This design was run with modified .lib files in place of the original ASAP7 PDK's. Gate delays, capacitances and power were changed (see the excerpt below), so these are not the results of the original ASAP7. The PDK's .lef, .gds and wire RC files are unchanged.

File: src/rtl/dp_arbiter.sv
// Four-requester round-robin arbiter feeding a shared fixed-latency 8-bit datapath.
// Optional macro ARB_PRIO0_EN gives requester 0 strict priority over requesters 1-3.
module dp_arbiter #(
  parameter int unsigned DP_LAT = 2  // legal range 1..8
) (
  input  logic        clk,
  input  logic        rst,
  input  logic [3:0]  req_valid,
  input  logic [31:0] req_data,
  output logic [3:0]  req_ready,
  output logic [7:0]  dp_i_data,
  input  logic [7:0]  dp_o_y,
  output logic        rsp_valid,
  output logic [1:0]  rsp_id,
  output logic [7:0]  rsp_data,
  output logic        busy
);

  // One extra stage so the tag lines up with the edge that samples dp_o_y.
  localparam int unsigned Stages = DP_LAT + 1;

  logic [1:0]        ptr_q;
  logic [3:0]        grant;
  logic [1:0]        grant_id;
  logic              grant_any;
  logic [1:0]        idx;
  logic [Stages-1:0] tag_v_q;
  logic [1:0]        tag_id_q [Stages];

  always_comb begin
    grant     = 4'b0000;
    grant_id  = 2'd0;
    grant_any = 1'b0;
    idx       = 2'd0;
`ifdef ARB_PRIO0_EN
    if (req_valid[0]) begin
      grant[0]  = 1'b1;
      grant_any = 1'b1;
    end else begin
      for (int i = 0; i < 4; i++) begin
        idx = ptr_q + 2'(i);
        if (!grant_any && idx != 2'd0 && req_valid[idx]) begin
          grant[idx] = 1'b1;
          grant_id   = idx;
          grant_any  = 1'b1;
        end
      end
    end
`else
    for (int i = 0; i < 4; i++) begin
      idx = ptr_q + 2'(i);
      if (!grant_any && req_valid[idx]) begin
        grant[idx] = 1'b1;
        grant_id   = idx;
        grant_any  = 1'b1;
      end
    end
`endif
  end

  assign req_ready = rst ? 4'b0000 : grant;
  assign busy      = |tag_v_q;

  always_ff @(posedge clk or posedge rst) begin
    if (rst) begin
      ptr_q     <= 2'd0;
      dp_i_data <= 8'h00;
      tag_v_q   <= '0;
      for (int s = 0; s < Stages; s++) tag_id_q[s] <= 2'd0;
      rsp_valid <= 1'b0;
      rsp_id    <= 2'd0;
      rsp_data  <= 8'h00;
    end else begin
`ifdef ARB_PRIO0_EN
      // Strict-priority grants to requester 0 leave the rotation untouched.
      if (grant_any && grant_id != 2'd0) ptr_q <= grant_id + 2'd1;
`else
      if (grant_any) ptr_q <= grant_id + 2'd1;
`endif
      if (grant_any) dp_i_data <= req_data[8*grant_id +: 8];
      tag_v_q     <= {tag_v_q[Stages-2:0], grant_any};
      tag_id_q[0] <= grant_id;
      for (int s = 1; s < Stages; s++) tag_id_q[s] <= tag_id_q[s-1];
      rsp_valid <= tag_v_q[Stages-1];
      if (tag_v_q[Stages-1]) begin
        rsp_id   <= tag_id_q[Stages-1];
        rsp_data <= dp_o_y;
      end
    end
  end

endmodule

File: config.mk
export PLATFORM = asap7
export DESIGN_NAME = dp_arbiter
export DESIGN_NICKNAME = d
export VERILOG_FILES = /design/src/rtl/dp_arbiter.sv
export SDC_FILE = /design/constraint.sdc
export NUM_CORES = 1
export LEC_CHECK = 0
export ABC_AREA = 1
export BC_NLDM_LIB_FILES = /design/modified/asap7sc7p5t_AO_RVT_FF_nldm_211120.lib /design/modified/asap7sc7p5t_INVBUF_RVT_FF_nldm_220122.lib /design/modified/asap7sc7p5t_OA_RVT_FF_nldm_211120.lib /design/modified/asap7sc7p5t_SIMPLE_RVT_FF_nldm_211120.lib /design/modified/asap7sc7p5t_SEQ_RVT_FF_nldm_220123.lib
export BUFFER_PORTS_ARGS = -buffer_cell BUFx2_ASAP7_75t_R
export CORE_MARGIN = 0.5
export CORE_UTILIZATION = 57
export CORNER = BC
export DETAILED_ROUTE_END_ITERATION = 8
export MAX_ROUTING_LAYER = M5
export PLACE_DENSITY = 0.87
export SLEW_MARGIN = 20
export SYNTH_ARGS = -nofsm -noshare
export SYNTH_HDL_FRONTEND = slang
export SYNTH_SLANG_ARGS = --single-unit
File: constraint.sdc
# times in ps, capacitances in fF
create_clock -name clk -period 510 [get_ports clk]
set_input_delay 25.5 -clock clk [delete_from_list [all_inputs] [get_ports clk]]
set_output_delay 25.5 -clock clk [all_outputs]
set_load 3 [all_outputs]
File: asap7_excerpts/config.mk
# Some lines of asap7/config.mk
# A value set with ?= is a default, which the design's own settings replace.
export DONT_USE_CELLS          = *x1p*_ASAP7* *xp*_ASAP7*
export DONT_USE_CELLS          += SDF* ICG*
export MIN_ROUTING_LAYER       ?= M2
export MIN_CLK_ROUTING_LAYER   ?= M4
export MAX_ROUTING_LAYER       ?= M7
File: asap7_excerpts/tech.lef
# Some lines of asap7/lef/asap7_tech_1x_201209.lef
LAYER M1
  TYPE ROUTING ;
  DIRECTION VERTICAL ;
  PITCH 0.036 ;
  WIDTH 0.018 ;
END M1
LAYER M2
  TYPE ROUTING ;
  DIRECTION HORIZONTAL ;
  WIDTH 0.018 ;
  PITCH 0.045 0.036 ;
END M2
LAYER M3
  TYPE ROUTING ;
  DIRECTION VERTICAL ;
  PITCH 0.036 ;
  WIDTH 0.018 ;
END M3
LAYER M4
  TYPE ROUTING ;
  DIRECTION HORIZONTAL ;
  PITCH 0.048 ;
  WIDTH 0.024 ;
END M4
LAYER M5
  TYPE ROUTING ;
  DIRECTION VERTICAL ;
  PITCH 0.048 ;
  WIDTH 0.024 ;
END M5
LAYER M6
  TYPE ROUTING ;
  DIRECTION HORIZONTAL ;
  PITCH 0.064 ;
  WIDTH 0.032 ;
END M6
LAYER M7
  TYPE ROUTING ;
  DIRECTION VERTICAL ;
  PITCH 0.064 ;
  WIDTH 0.032 ;
  TYPE ROUTING ;
  DIRECTION VERTICAL ;
END M7
# Some lines of asap7/lef/asap7sc7p5t_28_R_1x_220121a.lef
SITE asap7sc7p5t
  CLASS CORE ;
  SIZE 0.054 BY 0.270 ;
END asap7sc7p5t
File: asap7_excerpts/setRC.tcl
# Some lines of asap7/setRC.tcl
# Resistance in kohm and capacitance in fF, per um of wire. Final timing uses extracted values instead.
set_layer_rc -layer M2 -resistance 4.62311E-02 -capacitance 1.84542E-01
set_layer_rc -layer M3 -resistance 3.63251E-02 -capacitance 1.53955E-01
set_layer_rc -layer M4 -resistance 2.03083E-02 -capacitance 1.89434E-01
set_layer_rc -layer M5 -resistance 1.93005E-02 -capacitance 1.71593E-01
set_layer_rc -layer M6 -resistance 1.18619E-02 -capacitance 1.76146E-01
set_layer_rc -layer M7 -resistance 1.25311E-02 -capacitance 1.47030E-01
set_wire_rc -signal -resistance 3.23151E-02 -capacitance 1.73323E-01
set_wire_rc -clock -resistance 5.13971E-02 -capacitance 1.44549E-01
File: asap7_excerpts/modified/cells.lib
/* Modified .lib (not the original ASAP7 values) */
/* An excerpt, not the whole library; the values are the modified ones that the flow read. It holds,
   for a selection of cell families, the type with the most total area after synthesis of the first
   run. Some cells of the worst setup path after layout of the first run are included. Some of that
   path's arcs have their delay table, with only the index points near the path's slews and loads.
   Of an arc's conditions, only those that set its delay on the path are kept. Further tables are
   examples, with their first few index points only. All files have the units and conditions of the
   first. Other cells, attributes and tables are omitted. */
/* /design/modified/asap7sc7p5t_AO_RVT_FF_nldm_211120.lib (modified) */
library (asap7sc7p5t_AO_RVT_FF_nldm_211120) {
  delay_model : table_lookup;
  capacitive_load_unit (1,ff);
  leakage_power_unit : "1pW";
  time_unit : "1ps";
  voltage_unit : "1V";
  nom_voltage : 0.77;
  lu_table_template (delay_template_7x7_x1) {
    variable_1 : input_net_transition;
    variable_2 : total_output_net_capacitance;
  }
  power_lut_template (power_template_7x7_x1) {
    variable_1 : input_transition_time;
    variable_2 : total_output_net_capacitance;
  }
  cell (AOI21x1_ASAP7_75t_R) {
    area : 0.11664;
    leakage_power () {
      value : 104.222;
    }
    pin (Y) {
      direction : output;
      function : "(!A1 * !B) + (!A2 * !B)";
      timing () {
        related_pin : "B";
        timing_sense : negative_unate;
        timing_type : combinational;
        when : "(A1 * !A2)";
        cell_fall (delay_template_7x7_x1) {
          index_1 ("10, 20");
          index_2 ("5.76, 11.52");
          values ( \
            "11.8181, 19.2527", \
            "14.1199, 21.5818" \
          );
        }
      }
      internal_power () {
        related_pin : "B";
        when : "(!A1 * !A2)";
        rise_power (power_template_7x7_x1) {
          index_1 ("5, 10, 20");
          index_2 ("0.36, 0.72, 1.44");
          values ( \
            "0.542416, 0.550402, 0.558702", \
            "0.533288, 0.537718, 0.545534", \
            "0.540377, 0.541962, 0.544806" \
          );
        }
      }
    }
    pin (A1) {
      direction : input;
      capacitance : 1.40096;
      rise_capacitance : 1.38231;
      fall_capacitance : 1.40096;
    }
    pin (A2) {
      direction : input;
      capacitance : 1.23144;
      rise_capacitance : 1.23039;
      fall_capacitance : 1.23144;
    }
    pin (B) {
      direction : input;
      capacitance : 1.40303;
      rise_capacitance : 1.40303;
      fall_capacitance : 1.40022;
    }
  }
}
/* /design/modified/asap7sc7p5t_INVBUF_RVT_FF_nldm_220122.lib (modified) */
library (asap7sc7p5t_INVBUF_RVT_FF_nldm_211120) {
  lu_table_template (delay_template_7x7_x1) {
    variable_1 : input_net_transition;
    variable_2 : total_output_net_capacitance;
  }
  cell (BUFx2_ASAP7_75t_R) {
    area : 0.0729;
    pin (Y) {
      direction : output;
      function : "A";
      timing () {
        related_pin : "A";
        timing_sense : positive_unate;
        timing_type : combinational;
        cell_rise (delay_template_7x7_x1) {
          index_1 ("5, 10");
          index_2 ("2.88, 5.76");
          values ( \
            "10.905, 13.8578", \
            "12.011, 14.9656" \
          );
        }
      }
    }
    pin (A) {
      direction : input;
      capacitance : 0.68668;
      rise_capacitance : 0.68668;
      fall_capacitance : 0.68628;
    }
  }
  cell (BUFx6f_ASAP7_75t_R) {
    area : 0.1458;
    leakage_power () {
      value : 224.4;
    }
    pin (Y) {
      direction : output;
      function : "A";
    }
    pin (A) {
      direction : input;
      capacitance : 1.58646;
      rise_capacitance : 1.58646;
      fall_capacitance : 1.58225;
    }
  }
  cell (INVx1_ASAP7_75t_R) {
    area : 0.04374;
    leakage_power () {
      value : 31.3116;
    }
    pin (Y) {
      direction : output;
      function : "!A";
    }
    pin (A) {
      direction : input;
      capacitance : 0.902505;
      rise_capacitance : 0.902455;
      fall_capacitance : 0.902505;
    }
  }
  cell (INVx4_ASAP7_75t_R) {
    area : 0.08748;
    pin (Y) {
      direction : output;
      function : "!A";
      timing () {
        related_pin : "A";
        timing_sense : negative_unate;
        timing_type : combinational;
        cell_fall (delay_template_7x7_x1) {
          index_1 ("40, 80, 160");
          index_2 ("11.52, 23.04, 46.08");
          values ( \
            "22.211, 32.6564, 49.2672", \
            "28.4545, 42.5478, 63.6714", \
            "36.179, 54.895, 83.0915" \
          );
        }
      }
    }
    pin (A) {
      direction : input;
      capacitance : 3.42316;
      rise_capacitance : 3.42316;
      fall_capacitance : 3.41829;
    }
  }
}
/* /design/modified/asap7sc7p5t_OA_RVT_FF_nldm_211120.lib (modified) */
library (asap7sc7p5t_OA_RVT_FF_nldm_211120) {
  lu_table_template (delay_template_7x7_x1) {
    variable_1 : input_net_transition;
    variable_2 : total_output_net_capacitance;
  }
  cell (OA22x2_ASAP7_75t_R) {
    area : 0.1458;
    leakage_power () {
      value : 89.9955;
    }
    pin (Y) {
      direction : output;
      function : "(A1 * B1) + (A1 * B2) + (A2 * B1) + (A2 * B2)";
      timing () {
        related_pin : "A1";
        timing_sense : positive_unate;
        timing_type : combinational;
        cell_rise (delay_template_7x7_x1) {
          index_1 ("5, 10, 20");
          index_2 ("1.44, 2.88");
          values ( \
            "20.2907, 23.3526", \
            "21.9039, 24.9999", \
            "25.6008, 28.6586" \
          );
        }
      }
    }
    pin (A1) {
      direction : input;
      capacitance : 0.629138;
      rise_capacitance : 0.621264;
      fall_capacitance : 0.629138;
    }
    pin (A2) {
      direction : input;
      capacitance : 0.669079;
      rise_capacitance : 0.668767;
      fall_capacitance : 0.669079;
    }
    pin (B1) {
      direction : input;
      capacitance : 0.580099;
      rise_capacitance : 0.580099;
      fall_capacitance : 0.579744;
    }
    pin (B2) {
      direction : input;
      capacitance : 0.636752;
      rise_capacitance : 0.636752;
      fall_capacitance : 0.62997;
    }
  }
}
/* /design/modified/asap7sc7p5t_SIMPLE_RVT_FF_nldm_211120.lib (modified) */
library (asap7sc7p5t_SIMPLE_RVT_FF_nldm_250407) {
  lu_table_template (delay_template_7x7) {
    variable_1 : input_net_transition;
    variable_2 : total_output_net_capacitance;
  }
  power_lut_template (power_template_7x7) {
    variable_1 : input_transition_time;
    variable_2 : total_output_net_capacitance;
  }
  cell (AND3x1_ASAP7_75t_R) {
    area : 0.08748;
    cell_leakage_power : 37.3997;
    leakage_power () {
      value : 37.3997;
    }
    pin (Y) {
      direction : output;
      function : "(A * B * C)";
      timing () {
        related_pin : "A";
        timing_sense : positive_unate;
        timing_type : combinational;
        cell_rise (delay_template_7x7) {
          index_1 ("40, 80");
          index_2 ("0.72, 1.44, 2.88");
          values ( \
            "17.91, 19.9361, 23.4564", \
            "21.6326, 23.6795, 27.1628" \
          );
        }
      }
    }
    pin (A) {
      direction : input;
      capacitance : 0.725187;
      rise_capacitance : 0.724188;
      fall_capacitance : 0.725187;
    }
    pin (B) {
      direction : input;
      capacitance : 0.679816;
      rise_capacitance : 0.679816;
      fall_capacitance : 0.667416;
    }
    pin (C) {
      direction : input;
      capacitance : 0.716413;
      rise_capacitance : 0.716413;
      fall_capacitance : 0.703161;
    }
  }
  cell (NAND2x1_ASAP7_75t_R) {
    area : 0.08748;
    cell_leakage_power : 48.195;
    leakage_power () {
      value : 48.195;
    }
    pin (Y) {
      direction : output;
      function : "(!A) + (!B)";
      timing () {
        related_pin : "B";
        timing_sense : negative_unate;
        timing_type : combinational;
        cell_rise (delay_template_7x7) {
          index_1 ("20, 40, 80, 160");
          index_2 ("11.52, 23.04");
          values ( \
            "29.0156, 50.8362", \
            "34.0221, 55.8804", \
            "43.9695, 66.0497", \
            "59.2401, 86.0119" \
          );
        }
      }
      internal_power () {
        related_pin : "B";
        rise_power (power_template_7x7) {
          index_1 ("5, 10");
          index_2 ("0.72, 1.44");
          values ( \
            "0.266762, 0.291657", \
            "0.243302, 0.264902" \
          );
        }
      }
    }
    pin (A) {
      direction : input;
      capacitance : 1.08977;
      rise_capacitance : 1.08977;
      fall_capacitance : 1.05576;
    }
    pin (B) {
      direction : input;
      capacitance : 1.09136;
      rise_capacitance : 1.08973;
      fall_capacitance : 1.09136;
    }
  }
  cell (NOR2x1_ASAP7_75t_R) {
    area : 0.08748;
    cell_leakage_power : 39.4507;
    leakage_power () {
      value : 39.4507;
    }
    pin (Y) {
      direction : output;
      function : "(!A * !B)";
      timing () {
        related_pin : "A";
        timing_sense : negative_unate;
        timing_type : combinational;
        cell_rise (delay_template_7x7) {
          index_1 ("5, 10");
          index_2 ("0.72, 1.44");
          values ( \
            "7.89409, 10.0919", \
            "9.31204, 11.58" \
          );
        }
      }
    }
    pin (A) {
      direction : input;
      capacitance : 1.13302;
      rise_capacitance : 1.09486;
      fall_capacitance : 1.13302;
    }
    pin (B) {
      direction : input;
      capacitance : 1.14836;
      rise_capacitance : 1.14836;
      fall_capacitance : 1.14632;
    }
  }
  cell (OR3x1_ASAP7_75t_R) {
    area : 0.08748;
    cell_leakage_power : 74.2628;
    leakage_power () {
      value : 74.2628;
    }
    pin (Y) {
      direction : output;
      function : "(A) + (B) + (C)";
      timing () {
        related_pin : "A";
        timing_sense : positive_unate;
        timing_type : combinational;
        cell_rise (delay_template_7x7) {
          index_1 ("5, 10");
          index_2 ("0.72, 1.44");
          values ( \
            "10.4848, 12.6694", \
            "11.9618, 14.1492" \
          );
        }
      }
    }
    pin (A) {
      direction : input;
      capacitance : 0.745212;
      rise_capacitance : 0.745212;
      fall_capacitance : 0.743812;
    }
    pin (B) {
      direction : input;
      capacitance : 0.699033;
      rise_capacitance : 0.685664;
      fall_capacitance : 0.699033;
    }
    pin (C) {
      direction : input;
      capacitance : 0.736746;
      rise_capacitance : 0.721806;
      fall_capacitance : 0.736746;
    }
  }
  cell (TIEHIx1_ASAP7_75t_R) {
    area : 0.04374;
    cell_leakage_power : 0.579447;
    leakage_power () {
      value : 0.579447;
    }
    pin (H) {
      direction : output;
      function : "1";
    }
  }
  cell (XNOR2x1_ASAP7_75t_R) {
    area : 0.17496;
    cell_leakage_power : 91.4289;
    leakage_power () {
      value : 91.4289;
    }
    pin (Y) {
      direction : output;
      function : "(A * B) + (!A * !B)";
      timing () {
        related_pin : "A";
        timing_sense : non_unate;
        timing_type : combinational;
        cell_rise (delay_template_7x7) {
          index_1 ("5, 10");
          index_2 ("0.72, 1.44, 2.88");
          values ( \
            "7.04273, 8.92457, 12.5408", \
            "8.53247, 10.3788, 13.9921" \
          );
        }
      }
    }
    pin (A) {
      direction : input;
      capacitance : 1.86615;
      rise_capacitance : 1.8166;
      fall_capacitance : 1.86615;
    }
    pin (B) {
      direction : input;
      capacitance : 1.88616;
      rise_capacitance : 1.87029;
      fall_capacitance : 1.88616;
    }
  }
}
/* /design/modified/asap7sc7p5t_SEQ_RVT_FF_nldm_220123.lib (modified) */
library (asap7sc7p5t_SEQ_RVT_FF_nldm_220123) {
  lu_table_template (delay_template_7x7) {
    variable_1 : input_net_transition;
    variable_2 : total_output_net_capacitance;
  }
  power_lut_template (passive_power_template_7x1) {
    variable_1 : input_transition_time;
  }
  cell (DFFASRHQNx1_ASAP7_75t_R) {
    area : 0.37908;
    leakage_power () {
      value : 114.403;
    }
    pin (QN) {
      direction : output;
      function : "IQN";
      timing () {
        related_pin : "CLK";
        timing_sense : non_unate;
        timing_type : rising_edge;
        cell_rise (delay_template_7x7) {
          index_1 ("10, 20");
          index_2 ("11.52, 23.04, 46.08");
          values ( \
            "51.8066, 73.3089, 115.809", \
            "53.6997, 75.2024, 117.711" \
          );
        }
      }
    }
    pin (CLK) {
      direction : input;
      capacitance : 0.588688;
      rise_capacitance : 0.588688;
      fall_capacitance : 0.588461;
      internal_power () {
        when : "(!D * !RESETN * !SETN * !QN)";
        rise_power (passive_power_template_7x1) {
          index_1 ("5, 10");
          values ( \
            "0.40809, 0.402185" \
          );
        }
      }
    }
    pin (D) {
      direction : input;
      capacitance : 0.729412;
      rise_capacitance : 0.729412;
      fall_capacitance : 0.725998;
    }
    pin (RESETN) {
      direction : input;
      capacitance : 0.939404;
      rise_capacitance : 0.939404;
      fall_capacitance : 0.936355;
    }
    pin (SETN) {
      direction : input;
      capacitance : 1.36242;
      rise_capacitance : 1.35967;
      fall_capacitance : 1.36242;
    }
    ff (IQN,IQNN) {
      clear : "!SETN";
      clocked_on : "CLK";
      next_state : "!D";
      preset : "!RESETN";
    }
  }
}
Results with the modified .lib:
# ---- Cells and area after synthesis of the first run, for the excerpt's cell types
# lib_cell count total_area_um2
set synth_cell_usage {}
lappend synth_cell_usage {DFFASRHQNx1 30 11.372}
lappend synth_cell_usage {NAND2x1 47 4.112}
lappend synth_cell_usage {AOI21x1 32 3.732}
lappend synth_cell_usage {INVx1 50 2.187}
lappend synth_cell_usage {AND3x1 11 0.962}
lappend synth_cell_usage {BUFx6f 5 0.729}
lappend synth_cell_usage {NOR2x1 2 0.175}
lappend synth_cell_usage {XNOR2x1 1 0.175}
lappend synth_cell_usage {OA22x2 1 0.146}
lappend synth_cell_usage {INVx4 1 0.087}
lappend synth_cell_usage {OR3x1 1 0.087}
lappend synth_cell_usage {BUFx2 1 0.073}
lappend synth_cell_usage {TIEHIx1 1 0.044}
lappend synth_cell_usage {{types not in the excerpt (13)} 51 6.226}
lappend synth_cell_usage {{all cells} 234 30.108}

# ---- Slew, load and delay along the final worst setup path of the first run
# With extracted wires. A load is pins plus wire; the timer also models wire resistance, so a delay can differ from the table's value at that load.
dict set report layout_launch {
  path_type {register to output}
  launch_clock_arrival_ps 27.9
}
# lib_cell pins edge_in_out input_wire_delay_ps input_slew_ps fanout load_cap_fF cell_delay_ps
set layout_arcs {}
lappend layout_arcs {DFFASRHQNx1 {CLK -> QN} {rise -> rise} 0.0 18.5 12 17.43 63.3}
lappend layout_arcs {INVx4 {A -> Y} {rise -> fall} 1.2 81.6 12 16.05 33.2}
lappend layout_arcs {NAND2x1 {A -> Y} {fall -> rise} 1.4 48.8 2 2.71 18.7}
lappend layout_arcs {NAND2x1 {B -> Y} {rise -> fall} 0.2 21.4 1 1.25 6.8}
lappend layout_arcs {NAND2x1 {A -> Y} {fall -> rise} 0.1 8.7 2 3.34 11.4}
lappend layout_arcs {AOI21x1 {B -> Y} {rise -> fall} 0.5 18.5 11 11.50 20.5}
lappend layout_arcs {NAND2x1 {B -> Y} {fall -> rise} 1.1 43.2 11 12.07 35.3}
lappend layout_arcs {NAND2x2 {A -> Y} {rise -> fall} 0.9 57.9 2 3.61 9.5}
lappend layout_arcs {NAND2x2 {B -> Y} {fall -> rise} 0.2 12.8 15 19.39 22.9}
lappend layout_arcs {AND3x1 {A -> Y} {rise -> rise} 2.1 48.8 1 0.87 19.1}
lappend layout_arcs {BUFx2 {A -> Y} {rise -> rise} 0.1 8.3 1 3.10 11.8}
dict set report layout_capture {
  arrival_ps 288.6
  required_time_ps 484.5
  path_slack_ps 195.9
}

Results with the modified .lib:
==> results of run 1 <==
-- report_power, final --
part           switching (mW)  leakage, nW  internal (mW)
clock network          0.0368        0.630         0.0623
logic                   0.361         12.6          0.314
registers              0.0366         2.16          0.188
-- area by class of cell --
class / instances / area (um2) / share of cell area
clock buffer: 7 / 0.8602 / 0.02288
clock inverter: 1 / 0.05832 / 0.001551
inverter: 53 / 2.435 / 0.06475
multi-input combinational: 142 / 14.93 / 0.3971
sequential: 30 / 11.37 / 0.3024
tap: 52 / 1.516 / 0.04033
tie: 30 / 1.312 / 0.03490
timing repair buffer: 70 / 5.118 / 0.1361
-- critical path, stage by stage, from the launching register on --
cell	delay (ps)
DFFASRHQNx1_ASAP7_75t_R	63
INVx4_ASAP7_75t_R	33
NAND2x1_ASAP7_75t_R	19
NAND2x1_ASAP7_75t_R	7
NAND2x1_ASAP7_75t_R	11
AOI21x1_ASAP7_75t_R	21
NAND2x1_ASAP7_75t_R	35
NAND2x2_ASAP7_75t_R	10
NAND2x2_ASAP7_75t_R	23
AND3x1_ASAP7_75t_R	19
BUFx2_ASAP7_75t_R	12
-- per-stage QoR --
step,cell area (um2),util,std cells
after floorplan,31.38,-,263
after global placement,36.68,0.7276,377
after detailed placement,36.68,0.7276,377
after CTS,37.60,0.7458,385
after global routing,37.60,0.7458,385
final,37.60,0.7458,385
-- flip-flops by register name (all words and copies together), names as in the netlist --
register / cells
tag_id_q: 6
tag_v_q: 3
rsp_data: 8
dp_i_data: 8
rsp_id: 2
ptr_q: 2
rsp_valid: 1
-- cell usage in the layout, fill, tap and decap left out, types with 2 or more instances in the layout --
cell | synthesis | final
BUFx2_ASAP7_75t_R | 1 | 74
INVx1_ASAP7_75t_R | 50 | 50
NAND2x1_ASAP7_75t_R | 47 | 47
AOI21x1_ASAP7_75t_R | 32 | 32
DFFASRHQNx1_ASAP7_75t_R | 30 | 30
TIEHIx1_ASAP7_75t_R | 1 | 30
AO21x1_ASAP7_75t_R | 16 | 16
AND3x1_ASAP7_75t_R | 11 | 11
AND2x2_ASAP7_75t_R | 9 | 9
NAND2x2_ASAP7_75t_R | 7 | 7
AOI22x1_ASAP7_75t_R | 6 | 6
NAND3x1_ASAP7_75t_R | 3 | 3
INVx2_ASAP7_75t_R | 1 | 2
AND2x6_ASAP7_75t_R | 2 | 2
NOR2x1_ASAP7_75t_R | 2 | 2
-- layer usage --
metal  share of wire  global-route usage  wire, um  up-vias
M4              0.10             0.03202        55       29
M7                 0                   -         0        -
M1                 -                   -         -      879
M2              0.34              0.2259       186     1128
M6                 0                   -         0        0
M3              0.51              0.2271       281      161
M5             0.042             0.03742        23        0
-- worst paths after layout --
check / endpoint / slack (ps) / start / depth (start not counted)
worst min register to register: tag_id_q[2]$_DFF_PP0_ / 23 / tag_id_q[4]$_DFF_PP0_ / 1
worst max register to register: dp_i_data[7]$_DFFE_PP0P_ / 233 / ptr_q[0]$_DFFE_PP0P_ / 11
worst max-delay path: req_ready[2] / 196 / ptr_q[0]$_DFFE_PP0P_ / 10
worst min-delay path: dp_i_data[5]$_DFFE_PP0P_ / 7 / req_data[21] / 3
min in group asynchronous: dp_i_data[0]$_DFFE_PP0P_ / 30 / rst / 3
max in group asynchronous: rsp_data[4]$_DFFE_PP0P_ / 459 / rst / 3
-- cells by family after synthesis --
kind of cell,count (synthesis),synth area share
and+or+nand+nor,84,0.2746
buffers and inverters,61,0.1249
AOI/OAI and AO/OA,55,0.2044
DFF,30,0.3777
xor gates and xnor gates,3,0.01695
other,1,0.001453
==> results.txt, run 1 <==
----------------------------------------------------
[Job]
  Number of max-cap violations ... 0

[Worst setup path]
  Endpoint kind of the worst setup timing path ... output pin
  Max FO, Critical Path ... 15
  Critical path arrival ... 289 ps
  Critical Setup Path Class ... reg -> out
  Worst EP required ... 485 ps
  Sort of element at the start of the critical path ... flop

[Die]
  Placeable core region ... 50.42 um2
  Top-level port count ... 70
  Initial standard-cell utilization of the core ... 0.5972
  Height of the die ... 8.267 um
  DIE WIDTH ... 8.267 um
  Total Die Area ... 68.34 um2
  Number of placement rows ... 26

[Finish]
  Number of fillers in the final layout ... 269
  Area added between synthesis and finish ... 24.89%
  # nets final ... 378
  Number of diodes added for antenna fixing ... 0
  Ratio of cells with drive above 1 in the final layout ... 0.3093

[Timing]
  Final Cycle Share ... 0.6158
  Final Setup Violations ... 0
  Number of slew-limit violations in the final report ... 0
  Post-route worst hold slack ... just over 7 ps
  Highest attainable clock frequency ... 3184 MHz
  Worst-case headroom to the max-slew limit ... 0.7444
  Final Hold Vio Count ... 0
  Final worst clock skew ... 2.826 ps
  Setup TNS after final layout ... 0 ps
  Final Critical Period ... 314.1 ps
  Smallest setup slack after layout ... 195.9 ps
  Slew @ Worst Pin ... 81.79 ps
  Unrepaired setup endpoints after global routing ... no

[Clock tree]
  Worst-Skew Late Latency ... 28 ps
  TritonCTS Sinks ... 30
  Cells resized by post-CTS repair ... 0
  Max clock buf depth ... 2
  CTS Buf Count ... 5
  Cell at the root of the clock tree ... BUFx2_ASAP7_75t_R
  Post-CTS Setup Repair Bufs ... 0
  Number of hold buffers added after CTS ... 0
  H-tree lvl count ... 2
  Clock edge transition at the registers on the reported setup and hold paths ... 19 ps
  CTS tree ... done

[Yosys]
  List of most frequent post-synthesis cells ... 50 x INVx1_ASAP7_75t_R, 47 x NAND2x1_ASAP7_75t_R, 32 x AOI21x1_ASAP7_75t_R
  Asr flop ratio synth ... 1.000
  Most used flip-flop cell after synthesis ... DFFASRHQNx1_ASAP7_75t_R
  Seq cells post-synth ... 30
  Cell with the most instances after synthesis ... INVx1_ASAP7_75t_R
  Area fraction of the dominant cell type after synthesis ... 0.3777
  Library cell with the largest summed area after synthesis ... DFFASRHQNx1_ASAP7_75t_R
  Mapped Cells ... 234
  Netlist area before placement ... 30.11 um2
  Yosys warning total ... 1
  Fraction of the yosys area taken by sequential cells ... 0.3777
  Cell variety after synth ... 26
  Per-instance average area after synthesis ... 0.1287 um2
  Leading post-synthesis cells by cell area ... DFFASRHQNx1_ASAP7_75t_R 38%, NAND2x1_ASAP7_75t_R 14%, AOI21x1_ASAP7_75t_R 12%

[Pwr]
  Pleak ... 15.36 nW
  Total design power ... around 1 mW
  Total power divided by cell area ... between 20000 and 30000 nW/um2
  IR Drop Worst-Case VDD ... 6369 uV

[Place]
  Routability congestion estimate from global placement ... approximately 0.58
  Post-DP HPWL ... between 400 and 500 um
  Pre-CTS WS ... 228.9 ps
  Count of buffers inserted at the top-level ports ... 69

[Global route]
  First-pass GRT wire length ... 931 um
  Via count of the first global-routing pass ... 2182
  Global-route congestion overflow total ... 0
  Maximum number of pins on one net before global-route repair ... 31
  GRT Overall Usage ... 0.1397

[Detailed routing]
  DRC violations left ... 0
  Average via count per standard cell ... about 5.7
  Starting DRC count in detailed routing ... 24
  Average wire per cell in the routed design ... 1.418 um
  Final wirelength ... 546 um
  Residual antenna-violating net count after detailed routing ... 0
  Total number of vias ... about 2200
  Number of iterations in the first detailed-routing pass ... 4

[Worst hold path]
  Class of the most critical hold timing path ... in -> reg

[Outcome]
  Status ... finished clean

----------------------------------------------------
Note: power is estimated with default switching activity, not from simulation.
==> inputs of run 2 (changes only) <==
Settings changed: CORE_UTILIZATION 57 to 53, PLACE_DENSITY 0.87 to 0.82.
Clock period 510 ps to 290 ps, I/O delays scaled along.
Results with the modified .lib:
==> run 2 against run 1 <==
  * Clock-buffer cell count stayed put
  * Clock power is 76% higher
  * Utilization is 3.6 points lower
  * Critical path type unchanged
  * Largest power group unchanged
==> results.txt, run 2 (synthesized netlist as in run 1, its figures left out) <==
----------------------------------------------------
[Worst setup path]
  Sort of element at the start of the critical path ... flop
  Max FO, Critical Path ... 15 (unchanged)
  Critical path arrival ... 239 ps (-50 ps)
  Register-to-register path setup slack ... 61 ps (-172 ps)
  Endpoint kind of the worst setup timing path ... output pin
  Worst EP required ... 276 ps (-209 ps)
  Critical Setup Path Class ... reg -> out
  Worst setup path startpoint ... ptr_q[0]$_DFFE_PP0P_
  Startpoint of the worst-slack reg-to-reg timing path ... ptr_q[0]$_DFFE_PP0P_

[Die]
  DIE WIDTH ... 8.537 um (+3.3%)
  Top-level port count ... 70 (unchanged)
  Height of the die ... 8.537 um (+3.3%)
  Placeable core region ... 54.33 um2 (+7.8%)
  Initial standard-cell utilization of the core ... 0.5542 (-0.04295)
  Total Die Area ... 72.88 um2 (+6.6%)
  Number of placement rows ... 27 (+3.8%)

[Outcome]
  Status ... finished clean

[Place]
  Routability congestion estimate from global placement ... 0.5632 (-2.1%)
  Count of buffers inserted at the top-level ports ... 69 (unchanged)
  Post-DP HPWL ... 417.2 um (-6.1%)
  Pre-CTS WS ... 73.45 ps (-155.5 ps)

[Pwr]
  Share of total power in combinational logic ... 0.695 (+0.019)
  Internal power component ... 1.058 mW (+87%)
  Clock power share ... 0.095 (-0.004)
  IR Drop Worst-Case VDD ... 10370 uV (+63%)
  Total design power ... 1.830 mW (+83%)
  Total power divided by cell area ... 47460 nW/um2 (+79%)
  NetSw ... 0.7719 mW (+78%)
  Net switching share of the total power ... 0.4217 (-0.01282)
  Pleak ... 15.92 nW (+3.6%)
  Sequential group share of total power ... 0.210 (-0.015)

[Global route]
  Global-route congestion overflow total ... 0 (unchanged)
  Maximum number of pins on one net before global-route repair ... 34 (+9.7%)
  Global routing M4 resource utilization ... 0.03084 (-0.001177)
  Layer with the highest usage after global routing ... M2
  M3 Usage GRT ... 0.2085 (-0.01864)
  First-pass GRT wire length ... 879 um (-5.6%)
  M2 track utilization from global routing ... 0.2100 (-0.01595)
  Via count of the first global-routing pass ... 2138 (-2.0%)
  GRT Overall Usage ... 0.1277 (-0.01196)

[Detailed routing]
  M4 Routed Length ... 55 um (unchanged)
  Final wirelength ... 527 um (-3.5%)
  Residual antenna-violating net count after detailed routing ... 0 (unchanged)
  DRC violations left ... 0 (unchanged)
  Number of iterations in the first detailed-routing pass ... 3 (-1)
  M2 routed wirelength after detailed routing ... 183 um (-1.6%)
  Average wire per cell in the routed design ... 1.321 um (-6.9%)
  Detailed-routed wire length on M3 ... 269 um (-4.3%)
  Starting DRC count in detailed routing ... 36 (+50%)
  Average via count per standard cell ... 5.579 (-2.2%)
  Total number of vias ... 2226 (+1.3%)

[Clock tree]
  H-tree lvl count ... 2 (unchanged)
  Cell at the root of the clock tree ... BUFx2_ASAP7_75t_R
  Number of hold buffers added after CTS ... 10 (+10)
  Post-CTS Setup Repair Bufs ... 0 (unchanged)
  Max clock buf depth ... 2 (unchanged)
  Worst-Skew Late Latency ... 28 ps (about the same)
  Cells resized by post-CTS repair ... 0 (unchanged)
  TritonCTS Sinks ... 30 (unchanged)
  CTS tree ... done
  CTS Buf Count ... 5 (unchanged)
  Clock edge transition at the registers on the reported setup and hold paths ... 18 ps (about the same)

[Finish]
  Area of all sequential standard cells ... 11.37 um2 (unchanged)
  Number of fillers in the final layout ... 309 (+15%)
  Area added between synthesis and finish ... 28.09%
  Most used cells in the layout excluding fill and tap cells ... 84 x BUFx2_ASAP7_75t_R, 50 x INVx1_ASAP7_75t_R, 47 x NAND2x1_ASAP7_75t_R, 32 x AOI21x1_ASAP7_75t_R
  Ratio of cells with drive above 1 in the final layout ... 0.3333 (+0.02402)
  Number of diodes added for antenna fixing ... 0 (unchanged)
  Multi-input gate area in the final layout ... 14.93 um2 (unchanged)
  Leading registers by flop count ... dp_i_data x8, rsp_data x8, tag_id_q x6
  # nets final ... 390 (+3.2%)
  Most common cell after layout, fill and taps aside ... BUFx2_ASAP7_75t_R
  Final core utilization ... 0.7099 (-0.03593)

[Worst hold path]
  Class of the most critical hold timing path ... in -> reg
  Worst hold start ... dp_o_y[5]

[Timing]
  Smallest setup slack after layout ... 36.67 ps (-159.2 ps)
  Final Setup Violations ... 0 (unchanged)
  Final Cycle Share ... 0.8736
  Number of slew-limit violations in the final report ... 0 (unchanged)
  Setup TNS after final layout ... 0 ps (unchanged)
  Unrepaired setup endpoints after global routing ... no
  Final worst clock skew ... 2.451 ps (-0.3756 ps)
  Worst-case headroom to the max-slew limit ... 0.7627 (+0.01833)
  Highest attainable clock frequency ... 3947 MHz
  Slew @ Worst Pin ... 75.92 ps (-5.867 ps)
  Final Critical Period ... 253.3 ps
  Final Hold Vio Count ... 0 (unchanged)

[Job]
  Number of max-cap violations ... 0 (unchanged)

----------------------------------------------------
## run 2: cell count changes in the layout (fill, tap and decap cells not counted), sizes merged
cell,before,now
BUF,77,89
## run 2: final cells by class
class                      instances  share of cell area
clock inverter                     1            0.001512
multi-input combinational        142              0.3871
tap                               54             0.04083
timing repair buffer              82              0.1561
sequential                        30              0.2949
inverter                          53             0.06314
tie                               30             0.03403
clock buffer                       7             0.02231
## run 2: through the flow
stage                     hold WS [ps]  instance area [um2]  cells
after CTS                        3.336                38.56    399
after floorplan                  17.17                31.38    263
final                            3.681                38.56    399
after global routing             1.630                38.56    399
after detailed placement         25.47                36.92    381
after global placement           24.87                36.92    381
## run 2: worst max-delay path: stages (launching register included)
cell	delay, ps
DFFASRHQNx1_ASAP7_75t_R	44
INVx4_ASAP7_75t_R	27
NAND2x1_ASAP7_75t_R	10
NAND2x1_ASAP7_75t_R	7
NAND2x1_ASAP7_75t_R	8
AOI21x1_ASAP7_75t_R	28
AOI21x1_ASAP7_75t_R	12
NAND2x2_ASAP7_75t_R	25
INVx2_ASAP7_75t_R	17
AND3x1_ASAP7_75t_R	12
BUFx2_ASAP7_75t_R	12
## run 2: layer usage
| metal | up-vias | part of all wire |
|---|---|---|
| M7 | - | 0 |
| M6 | 0 | 0 |
| M5 | 0 | 0.036 |
| M4 | 25 | 0.10 |
| M3 | 128 | 0.51 |
| M2 | 1170 | 0.35 |
| M1 | 903 | - |
## run 2: path summary, 6_finish.rpt
kind / to / depth (start not counted)
worst max register to register: dp_i_data[7]$_DFFE_PP0P_ / 12
worst min register to register: tag_id_q[3]$_DFF_PP0_ / 1
worst max-delay path: req_ready[1] / 10
min in group asynchronous: dp_i_data[4]$_DFFE_PP0P_ / 3
worst min-delay path: rsp_data[5]$_DFFE_PP0P_ / 3
max in group asynchronous: rsp_id[1]$_DFFE_PP0P_ / 3
## run 2: power groups by stage
stage                     Clock, mW  Sequential [mW]  Combinational, mW
final                         0.174            0.384               1.27
after global routing          0.181            0.388               1.31
after CTS                     0.176            0.385               1.27
after detailed placement          0            0.390               1.20
after global placement            0            0.389               1.19
after floorplan                   0            0.380               1.19
==> inputs of run 3 (changes only) <==
Settings changed: CORE_UTILIZATION 53 to 51, MAX_ROUTING_LAYER M5 to not set, PLACE_DENSITY 0.82 to 0.79.
Results with the modified .lib:
==> run 3 against run 2 <==
  * Worst hold slack lost 0.088 ps
  * First-iteration DRC count shrank 28%
  * Maximum frequency shrank 7.9%
  * Critical path depth is the same
  * Die area grew 3.4%
  * Wire length shrank 0.19%
  * Clock skew grew 0.068 ps
  * Total power shrank 0.33%
  * Via count shrank 3.4%
  * Largest cell class unchanged
  * Register-to-register slack lost 27 ps
  * Setup slack lost 22 ps
==> results.txt, run 3 (synthesized netlist as in run 1, its figures left out) <==
----------------------------------------------------
[Detailed routing]
  Starting DRC count in detailed routing ... 26 (-28%)
  Final wirelength ... 526 um (-0.19%)
  Number of iterations in the first detailed-routing pass ... 2 (-1)
  Residual antenna-violating net count after detailed routing ... 0 (unchanged)
  M2 routed wirelength after detailed routing ... 191 um (+4.4%)
  M4 Routed Length ... 51 um (-7.3%)
  Average via count per standard cell ... 5.378 (-3.6%)
  DRC violations left ... 0 (unchanged)
  Total number of vias ... 2151 (-3.4%)
  Detailed-routed wire length on M3 ... 269 um (unchanged)
  Average wire per cell in the routed design ... 1.315 um (-0.44%)

[Worst hold path]
  Worst hold start ... dp_o_y[1]
  Class of the most critical hold timing path ... in -> reg
  Number of instances on the worst hold path ... 3 (unchanged)

[Pwr]
  Internal power component ... 1.056 mW (-0.19%)
  Share of total power in combinational logic ... 0.693 (-0.002)
  Clock power share ... 0.095 (about the same)
  Net switching share of the total power ... 0.4209 (-0.0008164)
  IR Drop Worst-Case VDD ... 10370 uV (about the same)
  Total power divided by cell area ... 47340 nW/um2 (-0.25%)
  Sequential group share of total power ... 0.212 (+0.002)
  Total design power ... 1.824 mW (-0.33%)
  Pleak ... 15.79 nW (-0.80%)
  NetSw ... 0.7678 mW (-0.52%)

[Timing]
  Final Critical Period ... 275.2 ps (+21.85 ps)
  Final Hold Vio Count ... 0 (unchanged)
  Highest attainable clock frequency ... 3634 MHz (-7.9%)
  Final Cycle Share ... 0.9489 (+0.07533)
  Setup TNS after final layout ... 0 ps (unchanged)
  Final Setup Violations ... 0 (unchanged)
  Slew @ Worst Pin ... 73.69 ps (-2.234 ps)
  Final worst clock skew ... 2.519 ps (+0.06789 ps)
  Smallest setup slack after layout ... 14.82 ps (-21.85 ps)
  Number of slew-limit violations in the final report ... 0 (unchanged)
  Unrepaired setup endpoints after global routing ... no
  Worst-case headroom to the max-slew limit ... 0.7697 (+0.006981)
  Post-route worst hold slack ... 3.593 ps (-0.08785 ps)

[Worst setup path]
  Max FO, Critical Path ... 15 (unchanged)
  Startpoint of the worst-slack reg-to-reg timing path ... ptr_q[0]$_DFFE_PP0P_
  Critical path arrival ... 261 ps (+22 ps)
  Sort of element at the start of the critical path ... flop
  Critical Setup Path Class ... reg -> out
  Most common cell on crit path ... NAND2x1_ASAP7_75t_R
  Worst r2r path cells ... 12 (unchanged)
  Cell type of the slowest stage on the worst timing path ... DFFASRHQNx1_ASAP7_75t_R
  Worst setup path startpoint ... ptr_q[0]$_DFFE_PP0P_
  Worst EP required ... 276 ps (about the same)
  Maximum cell stage delay along the critical path ... 48 ps (+3 ps)
  Endpoint kind of the worst setup timing path ... output pin
  Crit-path cells ... INVx4 > NAND2x1 > NAND2x1 > NAND2x1 > AOI21x1 > NAND2x1 > NAND2x2 > NAND2x2 > AND3x1 > BUFx2

[Global route]
  First-pass GRT wire length ... 901 um (+2.5%)
  GRT Overall Usage ... 0.09201 (-0.03571)
  Via count of the first global-routing pass ... 2144 (+0.28%)
  Maximum number of pins on one net before global-route repair ... 34 (unchanged)
  Global-route congestion overflow total ... 0 (unchanged)

[Finish]
  Final cell count without fillers ... 400 (+0.25%)
  Leading registers by flop count ... dp_i_data x8, rsp_data x8, tag_id_q x6
  Number of diodes added for antenna fixing ... 0 (unchanged)
  Final core utilization ... 0.6695 (-0.04042)
  Area added between synthesis and finish ... 27.99% (about the same)
  Most common cell after layout, fill and taps aside ... BUFx2_ASAP7_75t_R
  Summed area of non-filler cells in the final layout ... 38.53 um2 (about the same)
  Number of fillers in the final layout ... 341 (+10%)
  # nets final ... 389 (-0.26%)
  Ratio of cells with drive above 1 in the final layout ... 0.3314 (-0.001938)
  Most used cells in the layout excluding fill and tap cells ... 84 x BUFx2_ASAP7_75t_R, 50 x INVx1_ASAP7_75t_R, 47 x NAND2x1_ASAP7_75t_R, 32 x AOI21x1_ASAP7_75t_R

[Clock tree]
  Post-CTS Setup Repair Bufs ... 0 (unchanged)
  Cell at the root of the clock tree ... BUFx2_ASAP7_75t_R
  Worst-Skew Late Latency ... 28 ps (about the same)
  Clock edge transition at the registers on the reported setup and hold paths ... 18 ps (about the same)
  CTS Buf Count ... 5 (unchanged)
  Max clock buf depth ... 2 (unchanged)
  H-tree lvl count ... 2 (unchanged)
  CTS tree ... done
  TritonCTS Sinks ... 30 (unchanged)

[Outcome]
  Status ... finished clean

[Place]
  Pre-CTS WS ... 48.44 ps (-25.00 ps)
  Placed Cells incl. Taps ... 382 (+0.26%)
  Count of buffers inserted at the top-level ports ... 69 (unchanged)
  Routability congestion estimate from global placement ... 0.5316 (-5.6%)
  Post-DP HPWL ... 422 um (+1.2%)
  Dpl cell area ... 36.89 um2 (about the same)

[Die]
  Initial standard-cell utilization of the core ... 0.5231 (-0.03117)
  Number of placement rows ... 28 (+3.7%)
  Placeable core region ... 57.56 um2 (+6.0%)
  DIE WIDTH ... 8.683 um (+1.7%)
  Top-level port count ... 70 (unchanged)
  Total Die Area ... 75.39 um2 (+3.4%)
  Height of the die ... 8.683 um (+1.7%)

[Job]
  Number of max-cap violations ... 0 (unchanged)

----------------------------------------------------
run 3: per-layer routing:
layer  global-route usage  share of wire  vias to the layer above
M1                      -              -                      903
M5                0.02716          0.025                        0
M4                0.03577          0.097                       19
M7                      0              0                        -
M2                 0.1947           0.36                     1103
M6                      0              0                        0
M3                 0.1915           0.51                      126
run 3: power by group through the flow:
stage | logic (mW) | clock network (mW) | registers (mW)
2_1_floorplan | 1.19 | 0 | 0.380
3_3_place_gp | 1.19 | 0 | 0.393
3_5_place_dp | 1.20 | 0 | 0.393
4_1_cts | 1.27 | 0.176 | 0.387
5_1_grt | 1.31 | 0.181 | 0.391
6_report | 1.26 | 0.174 | 0.387
run 3: worst max-delay path: cells and delay by family (launching register included):
| family | cells | cell delay [ps] |
|---|---|---|
| compound gates | 1 | 19 |
| buf+inv | 2 | 37 |
| flops | 1 | 48 |
| simple gates | 7 | 119 |
run 3: layout make-up:
type	instances	area, um2	area share
multi-input cells	142	14.93	0.3874
flip-flops and latches	30	11.37	0.2951
repair buffers	81	5.934	0.1540
inverters	53	2.435	0.06319
well taps	56	1.633	0.04238
tie cells	30	1.312	0.03405
clock buffers	7	0.8602	0.02232
clock inverters	1	0.05832	0.001513
run 3: timing repair:
action / CTS / global route
endpoints found under the setup margin: 0 / 0
hold endpoints to repair: 5 / 0
gates resized for setup: 0 / 0
hold buffers: 10 / 0
run 3: worst paths after layout:
kind / to / slack [ps]
max: req_ready[2] / 15
min in group asynchronous: ptr_q[1]$_DFFE_PP0P_ / 8
max reg2reg: dp_i_data[7]$_DFFE_PP0P_ / 34
min: rsp_data[1]$_DFFE_PP0P_ / 4
min reg2reg: tag_id_q[3]$_DFF_PP0_ / 24
max in group asynchronous: rsp_valid$_DFF_PP0_ / 257
